--- src/rtl/useq_pkg.sv ---
// Shared widths, microword field positions and enums for the microprogram sequencer.
package useq_pkg;

    localparam int ADDR_W    = 5;
    localparam int WORD_W    = 23;
    localparam int CTRL_W    = 15;
    localparam int FLAG_W    = 3;
    localparam int ROM_DEPTH = 18;

    localparam int COND_MSB  = 22;
    localparam int COND_LSB  = 20;
    localparam int TGT_MSB   = 19;
    localparam int TGT_LSB   = 15;
    localparam int CTRL_MSB  = 14;

    typedef enum logic [2:0] {
        ALWAYS   = 3'b000,
        IF_F0    = 3'b001,
        IF_F1    = 3'b010,
        IF_F2    = 3'b011,
        ALWAYS_B = 3'b100,
        IFN_F0   = 3'b101,
        IFN_F1   = 3'b110,
        IFN_F2   = 3'b111
    } cond_e;

    typedef enum logic [1:0] {
        IDLE = 2'd0,
        RUN  = 2'd1,
        DONE = 2'd2
    } state_e;

    // Both unconditional encodings count as a jump, and as a halt when self-targeted.
    function automatic logic isUncond(input cond_e c);
        return (c == ALWAYS) || (c == ALWAYS_B);
    endfunction

endpackage

--- src/rtl/useq_next_addr.sv ---
// Combinational next-address logic: branch decision, halt detection and illegal-address check.
module useq_next_addr
    import useq_pkg::*;
#(
    parameter int AW    = ADDR_W,
    parameter int DEPTH = ROM_DEPTH
) (
    input  logic [2:0]    cond_i,
    input  logic [AW-1:0] target_i,
    input  logic [AW-1:0] upc_i,
    input  logic [2:0]    flags_i,
    output logic [AW-1:0] next_addr_o,
    output logic          halt_o,
    output logic          illegal_o
);

    localparam logic [AW:0] DEPTH_L = (AW+1)'(DEPTH);

    cond_e         condSel;
    logic          takeJump;
    logic [AW-1:0] nextAddr;

    assign condSel = cond_e'(cond_i);

    always_comb begin
        takeJump = 1'b0;
        case (condSel)
            ALWAYS, ALWAYS_B: takeJump = 1'b1;
            IF_F0:            takeJump = flags_i[0];
            IF_F1:            takeJump = flags_i[1];
            IF_F2:            takeJump = flags_i[2];
            IFN_F0:           takeJump = ~flags_i[0];
            IFN_F1:           takeJump = ~flags_i[1];
            IFN_F2:           takeJump = ~flags_i[2];
            default:          takeJump = 1'b0;
        endcase
    end

    // Sequential fall-through wraps modulo 2^AW; only the depth check can reject it.
    assign nextAddr    = takeJump ? target_i : (upc_i + AW'(1));
    assign next_addr_o = nextAddr;
    assign halt_o      = isUncond(condSel) && (target_i == upc_i);
    assign illegal_o   = ({1'b0, nextAddr} >= DEPTH_L);

endmodule

--- src/rtl/useq_sequencer.sv ---
// Microprogram sequencer driving the control ROM and issuing datapath control words.
// Optional step watchdog enabled by defining USEQ_WATCHDOG_EN.
module useq_sequencer
    import useq_pkg::*;
#(
    parameter int AW         = ADDR_W,
    parameter int DW         = WORD_W,
    parameter int DEPTH      = ROM_DEPTH,
    parameter int START_ADDR = 0
`ifdef USEQ_WATCHDOG_EN
    ,
    parameter int MAX_STEPS  = 255
`endif
) (
    input  logic          clk,
    input  logic          reset,
    input  logic          start,
    input  logic [2:0]    flags,
    output logic [AW-1:0] rom_addr,
    input  logic [DW-1:0] rom_data,
    output logic [14:0]   ctrl,
    output logic          busy,
    output logic          done,
    output logic          error
);

    localparam logic [AW-1:0] START_L = AW'(START_ADDR);

    state_e        state_q, state_d;
    logic [AW-1:0] upc_q, upc_d;
    logic          error_q, error_d;

    logic [AW-1:0] nextAddr;
    logic          halt;
    logic          illegal;
    logic          watchdogTrip;

    useq_next_addr #(
        .AW    (AW),
        .DEPTH (DEPTH)
    ) u_next_addr (
        .cond_i      (rom_data[COND_MSB:COND_LSB]),
        .target_i    (rom_data[TGT_MSB:TGT_LSB]),
        .upc_i       (upc_q),
        .flags_i     (flags),
        .next_addr_o (nextAddr),
        .halt_o      (halt),
        .illegal_o   (illegal)
    );

`ifdef USEQ_WATCHDOG_EN
    localparam logic [7:0] STEP_LIMIT = 8'(MAX_STEPS - 1);

    logic [7:0] steps_q, steps_d;

    // steps_q counts words already issued this run, so the limit trips on the last allowed word.
    assign watchdogTrip = (steps_q == STEP_LIMIT);

    always_ff @(posedge clk) begin
        if (reset) begin
            steps_q <= 8'd0;
        end else begin
            steps_q <= steps_d;
        end
    end

    always_comb begin
        steps_d = steps_q;
        if (state_q == RUN) begin
            steps_d = steps_q + 8'd1;
        end else if (start) begin
            steps_d = 8'd0;
        end
    end
`else
    assign watchdogTrip = 1'b0;
`endif

    always_ff @(posedge clk) begin
        if (reset) begin
            state_q <= IDLE;
            upc_q   <= START_L;
            error_q <= 1'b0;
        end else begin
            state_q <= state_d;
            upc_q   <= upc_d;
            error_q <= error_d;
        end
    end

    // A halt takes priority over both abnormal endings; upc is frozen when leaving RUN.
    always_comb begin
        state_d = state_q;
        upc_d   = upc_q;
        error_d = error_q;
        case (state_q)
            IDLE, DONE: begin
                if (start) begin
                    state_d = RUN;
                    upc_d   = START_L;
                    error_d = 1'b0;
                end
            end
            RUN: begin
                if (halt) begin
                    state_d = DONE;
                end else if (illegal || watchdogTrip) begin
                    state_d = DONE;
                    error_d = 1'b1;
                end else begin
                    upc_d = nextAddr;
                end
            end
            default: begin
                state_d = IDLE;
                upc_d   = START_L;
                error_d = 1'b0;
            end
        endcase
    end

    assign rom_addr = upc_q;
    assign busy     = ~reset && (state_q == RUN);
    assign done     = ~reset && (state_q == DONE);
    assign error    = done && error_q;
    assign ctrl     = busy ? rom_data[CTRL_MSB:0] : 15'd0;

endmodule

--- config.mk ---
export PLATFORM = asap7
export DESIGN_NAME = useq_sequencer
export DESIGN_NICKNAME = d
export VERILOG_FILES = /design/src/rtl/useq_pkg.sv /design/src/rtl/useq_next_addr.sv /design/src/rtl/useq_sequencer.sv
export SDC_FILE = /design/constraint.sdc
export NUM_CORES = 1
export LEC_CHECK = 0
export BUFFER_PORTS_ARGS = -buffer_cell BUFx2_ASAP7_75t_R
export CORE_MARGIN = 1
export CORE_UTILIZATION = 25
export CORNER = WC
export DETAILED_ROUTE_END_ITERATION = 6
export GPL_TIMING_DRIVEN = 0
export PLACE_DENSITY = 0.52
export RECOVER_POWER = 100
export SYNTH_ARGS = -nofsm -noshare
export SYNTH_HDL_FRONTEND = slang
export SYNTH_SLANG_ARGS = --single-unit
--- constraint.sdc ---
# times in ps, capacitances in fF
create_clock -name clk -period 485 [get_ports clk]
set_input_delay 0 -clock clk [delete_from_list [all_inputs] [get_ports clk]]
set_output_delay 0 -clock clk [all_outputs]
set_load 2 [all_outputs]
==> results of run 1 <==
[power breakdown]
part | internal (µW) | switching [µW] | leakage (µW)
sequential | 16.8 | 1.17 | 0.0216
combinational | 13.7 | 11.6 | 0.237
clock | 4.91 | 4.94 | 0.00283
[worst min-delay path: stages]
cell and delay, ps:
BUFx2 25, AO32x1 28, AND2x2 28
[final timing paths]
check | cells past startpoint | endpoint | from | slack (ps)
hold reg to reg | 2 | rom_addr[3] | rom_addr[3] | 126
hold / removal | 3 | state_q[0] | start | 5
setup reg to reg | 7 | rom_addr[0] | rom_addr[2] | 16
setup / recovery | 7 | rom_addr[0] | rom_addr[2] | 16
[stage by stage]
stage,power [µW],util [%]
floorplan,36.8,-
global placement,43.9,35.7
detailed placement,44.1,35.7
CTS,53.9,36.3
global route,55.7,36.2
finish,53.4,36.2
[flip-flops by register name (all words and copies together) (netlist names)]
name      cells
error_q       1
state_q       2
rom_addr      5
[cell usage in the layout (no fill, tap or decap), drive strengths merged, types with 2 or more instances in the layout]
cell	instances
NOR2	2
OR2	2
AOI211	2
AO32	3
OA211	2
XNOR2	9
AO31	2
AND3	7
OAI21	2
INV	14
NAND2	5
OA21	10
XOR2	3
OA31	3
AND4	4
NOR3	3
AND2	19
DFFHQN	8
BUF	61
OR4	7
OR3	5
[layer usage]
metal / part of all wire [%] / global-route usage [%] / up-vias
M7: 0 / 0 / -
M6: 0 / 0 / 0
M5: 3.4 / 2.14 / 0
M4: 13 / 1.64 / 10
M3: 44 / 9.34 / 83
M2: 39 / 10.4 / 699
M1: - / - / 529
[logic make-up after synthesis]
group,count (synthesis),share of synthesized area [%]
and+or+nand+nor,56,37.6
AOI/OAI and AO/OA,25,24.5
buffers and inverters,20,7.97
xor gates and xnor gates,12,13.7
DFF,8,16.1
[cell type report]
class,instances,share of cell area (%)
Tap cell,54,7.89
Multi-Input combinational cell,93,54.9
Clock buffer,3,1.10
Inverter,14,3.07
Buffer,6,2.34
Timing Repair Buffer,52,19.0
Sequential cell,8,11.8
[repair_timing]
item / 4_1_cts / 5_1_grt
hold endpoints to repair: 1 / 0
endpoints found under the setup margin: 0 / 1
setup buffers: 0 / 0
hold buffers: 2 / 0
gates resized for setup: 0 / 1
==> reports/results.txt, run 1 <==
status - finished clean
Cells after Synth - 121
register area - 2.35 µm²
I/O Pins - 52
Core Rows - 27
Avg Vias per Cell - 5.74
Mean Syn Cell Area - 0.119 µm²
die height - 9.60 µm
WL final - 354 µm
Leak Pwr - 0.261 µW
post-synthesis sequential area ratio - 16.1%
CP startpoint kind - flip-flop
cell with the most instances after synthesis - AND2x2
Rel. slew slack - 67.9%
final setup TNS - 0 ps
Async S/R FF share, synth - 0%
register bit total from synthesis - 8
post-route worst setup slack - 15.9 ps
Detail Route M3 WL - 155 µm
crit share post-route - 96.7%
CTS Sinks - 8
first-pass GRT wire length - 561 µm
Max Freq - 2130 MHz
Fin Clk Skew - 3.22 ps
worst slack at placement - 16.6 ps
worst-skew pair later-pin latency - 55 ps
Critical Path Most Common Cell - AO32x1
Iter 0 DRT Violations - 0
M4 wire len - 45 µm
leading area contributor after synthesis - DFFHQNx1
CP max stage delay - 119 ps
RePlAce Congestion - 0.479
vias in the first global route - 1266
Max Slew Vio Count - 0
TritonCTS buffer count - 3
CP Class - reg -> reg
Worst-path clk slew - 24 ps
First-pass DRT Iterations - 1
H-Tree Depth - 1
number of library cell types mapped by synthesis - 29
fin crit period - 469 ps
worst endpoint data arrival time - 520 ps
delay-heaviest family, CP - compound AO/OA/AOI/OAI gates
Syn Nets - 150
unrepaired setup endpoints after global routing - false
yosys warns - 1
initial cell density of the core - 26.2%
worst vdd ir - 0.000419 V
HP Class - in -> reg
wire length on M2 - 139 µm
crit path cell chain - XNOR2x1 > OR4x1 > OR3x1 > AO31x2 > AO32x1 > AO32x1 > BUFx3
core area - 55.1 µm²
synth cell count leaders - 19 x AND2x2, 14 x INVx1, 10 x OA21x2
routed len/inst - 1.54 µm
top post-synthesis cells by area - DFFHQNx1 16%, AND2x2 12%, OA21x2 7.1%
worst-margin pin slew - 103 ps
Vias - 1321
chip width - 9.60 µm
WP buf/inv - 1
Post-Layout Cell Count - 230
Max-Cap Viols - 0
Detail Route Antenna Nets - 0
dpl cell area - 19.7 µm²
mapped cell area - 14.4 µm²
FILL cells - 289
gr usage total - 4.83%
DRC - 0
Synth top area share - 16.1%
ANT cells - 0
Area growth syn-to-layout - 38.1%
Fin. Hold Viols - 0
Pwr Density - 2680 nW/µm²
hold slack - 4.70 ps
DPL Wire Length - 313 µm
Data required, critical path - 536 ps
layout cell share with drive strength beyond 1 - 63.6%
setup violators final - 0
Post-Place Cells - 225
IO Port Bufs - 50
Worst path slowest cell - DFFHQNx2
nets - 207
top_reg_cell synth - DFFHQNx1
Root Driver - BUFx2
CTS tree - built
GRT Residual Overflow - 0
CTS Buffer Depth - 2
Worst Setup End Kind - flip-flop
design area - 20.0 µm²
largest net degree at the start of global routing - 11
die area - 92.2 µm²
crit path max fanout - 6
multi-input logic area - 10.9 µm²
(Power assumes the default switching activity.)
==> inputs of run 2 (changes only) <==
- ABC_AREA: unset -> 1
- CORE_MARGIN: 1 -> unset
- CTS_CLUSTER_DIAMETER: unset -> 8
- PLACE_DENSITY: 0.52 -> 0.51
==> reports/results.txt, run 2 <==
status - finished clean
worst endpoint data arrival time - 492 ps (-28 ps)
worst-skew pair later-pin latency - 54 ps (about the same)
H-Tree Depth - 1 (unchanged)
Post-Place Cells - 252 (+12%)
FF-to-FF path depth - 8 (+1)
Psw - 23.5 µW (+33%)
wire length on M2 - 135 µm (-2.9%)
commonest non-fill, non-tap cell in the layout - BUFx2
worst hold path cell count - 4 (+1)
worst slack at placement - 22.2 ps (+5.61 ps)
CTS tree - built
chip width - 10.0 µm (+4.5%)
first-pass GRT wire length - 571 µm (+1.8%)
ANT cells - 0 (unchanged)
CP Class - reg -> reg
Rel. slew slack - 62.6% (-5.3 points)
sequential share of power - 30.4% (-3.3 points)
register bit total from synthesis - 8 (unchanged)
HP Class - in -> reg
IO Port Bufs - 49 (-2.0%)
Root Driver - BUFx2
Syn Nets - 174 (+16%)
gr usage total - 4.36% (-0.47 points)
DRC - 0 (unchanged)
layout cell share with drive strength beyond 1 - 41.9% (-22 points)
die height - 10.0 µm (+4.5%)
Fin Clk Skew - 3.35 ps (+0.130 ps)
setup violators final - 0 (unchanged)
Vias - 1347 (+2.0%)
Synth top area share - 14.5% (-1.7 points)
CTS Buffer Depth - 2 (unchanged)
nets - 229 (+11%)
Logic pwr share - 52.6% (+4.8 points)
Data required, critical path - 519 ps (-17 ps)
post-synthesis sequential area ratio - 14.5% (-1.7 points)
initial cell density of the core - 25.8% (-0.43 points)
RePlAce Congestion - 0.497 (+3.8%)
commonest cells after routing, fill and taps aside - 56 x BUFx2, 22 x AND3x1, 20 x INVx1, 18 x OAI21x1, 13 x NOR2x1
worst vdd ir - 0.000404 V (-3.6%)
number of library cell types mapped by synthesis - 22 (-24%)
GRT Residual Overflow - 0 (unchanged)
Pint - 34.6 µW (-2.4%)
Critical Path Start - rom_addr[1]
Detail Route Antenna Nets - 0 (unchanged)
routed len/inst - 1.37 µm (-11%)
WL final - 351 µm (-0.85%)
worst r2r src - rom_addr[1]
Area growth syn-to-layout - 33.8%
crit path max fanout - 7 (+1)
worst-margin pin slew - 120 ps (+16.9 ps)
Post-Layout Cell Count - 256 (+11%)
clock share of power - 16.9% (-1.5 points)
Largest register FFs - 5 (unchanged)
largest net degree at the start of global routing - 11 (unchanged)
leading area contributor after synthesis - DFFHQNx1
CP startpoint kind - flip-flop
post-route worst setup slack - 26.6 ps (+10.7 ps)
core area - 62.6 µm² (+14%)
crit share post-route - 94.5% (-2.2 points)
Worst-path clk slew - 24 ps (about the same)
Leak Pwr - 0.252 µW (-3.4%)
yosys warns - 1 (unchanged)
top post-synthesis cells by area - DFFHQNx1 14%, OAI21x1 13%, AND3x1 11%
Async S/R FF share, synth - 0% (unchanged)
mapped cell area - 16.1 µm² (+12%)
Fin. Hold Viols - 0 (unchanged)
Max Slew Vio Count - 0 (unchanged)
Switching Share - 40.3% (+7.2 points)
die area - 101 µm² (+9.2%)
final setup TNS - 0 ps (unchanged)
Highest Signal Layer - M5
Worst Setup End Kind - flip-flop
CTS Sinks - 8 (unchanged)
vias in the first global route - 1371 (+8.3%)
Mean Syn Cell Area - 0.111 µm² (-6.8%)
Cells after Synth - 145 (+20%)
Detail Route M3 WL - 168 µm (+8.4%)
Pwr Density - 2700 nW/µm² (+1.0%)
synth cell count leaders - 21 x AND3x1, 18 x INVx1, 18 x OAI21x1
cell with the most instances after synthesis - AND3x1
Max Freq - 2180 MHz (+2.3%)
HP Start - start
Core Rows - 29 (+7.4%)
DPL Wire Length - 316 µm (+1.1%)
fin crit period - 458 ps (-10.7 ps)
Iter 0 DRT Violations - 13 (+13)
I/O Pins - 52 (unchanged)
Max-Cap Viols - 0 (unchanged)
top_reg_cell synth - DFFHQNx1
First-pass DRT Iterations - 2 (+1)
unrepaired setup endpoints after global routing - false
TritonCTS buffer count - 3 (unchanged)
Avg Vias per Cell - 5.26 (-8.4%)
M4 wire len - 12 µm (-73%)
[run 2: changes by cell type in the layout (fill, tap and decap cells not counted), sizes merged, moves of 9 or more]
cell,previous run,this run
OAI21,2,18
AND3,7,22
AND2,19,5
NOR2,2,15
AOI21,0,12
INV,14,25
OA21,10,0
NAND2,5,14
XNOR2,9,0
[run 2: power groups by stage]
stage / clock, µW / sequential (µW) / combinational, µW
after global routing: 10.7 / 17.8 / 32.5
after detailed placement: 0 / 18.3 / 31.2
after global placement: 0 / 18.3 / 31.2
after CTS: 10.1 / 17.8 / 31.4
final: 9.88 / 17.8 / 30.7
after floorplan: 0 / 18.2 / 23.6
[run 2: through the flow]
| step | total power [µW] | hold slack [ps] | cell area, µm² | util, % |
|---|---|---|---|---|
| final | 58.4 | 1.19 | 21.6 | 34.5 |
| after global routing | 61.0 | 2.75 | 21.6 | 34.5 |
| after CTS | 59.3 | 0.543 | 21.7 | 34.7 |
| after detailed placement | 49.5 | 51.4 | 21.4 | 34.2 |
| after global placement | 49.5 | 51.7 | 21.4 | 34.2 |
| after floorplan | 41.8 | 27.5 | 16.1 | - |
[run 2: layout make-up]
class                           count  area (µm²)
Timing Repair Buffer               50        3.65
Clock buffer                        3       0.219
Tap cell                           58        1.69
Fill cell                         366        41.0
Buffer                              4       0.481
Sequential cell                     8        2.33
Multi-Input combinational cell    108        12.0
Inverter                           25        1.24
[run 2: repair_timing]
| action | CTS | global route |
|---|---|---|
| resized for setup | 0 | 0 |
| hold buffers | 1 | 0 |
| hold endpoints to repair | 7 | 0 |
| setup buffers | 0 | 0 |
[run 2: final timing paths]
kind,end,slack (ps)
worst max-delay path,rom_addr[3],27
worst min-delay path,state_q[0],1
worst max register to register,rom_addr[3],27
worst min register to register,error_q,78
[run 2: metal layers]
layer  track usage (%)  up-vias
M1                   -      575
M2                8.96      665
M3                8.61       59
M4               0.980       48
M5                2.72        0
M6                   0        0
M7                   0        -
[run 2: cells by family after synthesis]
logic type	Yosys count	synth area share (%)
compound gates	32	22.8
simple gates	67	43.0
flops	8	14.5
buf+inv	29	10.8
xor+xnor	9	8.94
[run 2: critical path: stages (launching register included)]
cell,delay (ps)
DFFHQNx1,105
XOR2x2,64
AND3x1,35
AND3x1,50
NAND2x1,22
AND2x2,54
INVx1,58
OAI21x1,28
AOI21x1,20
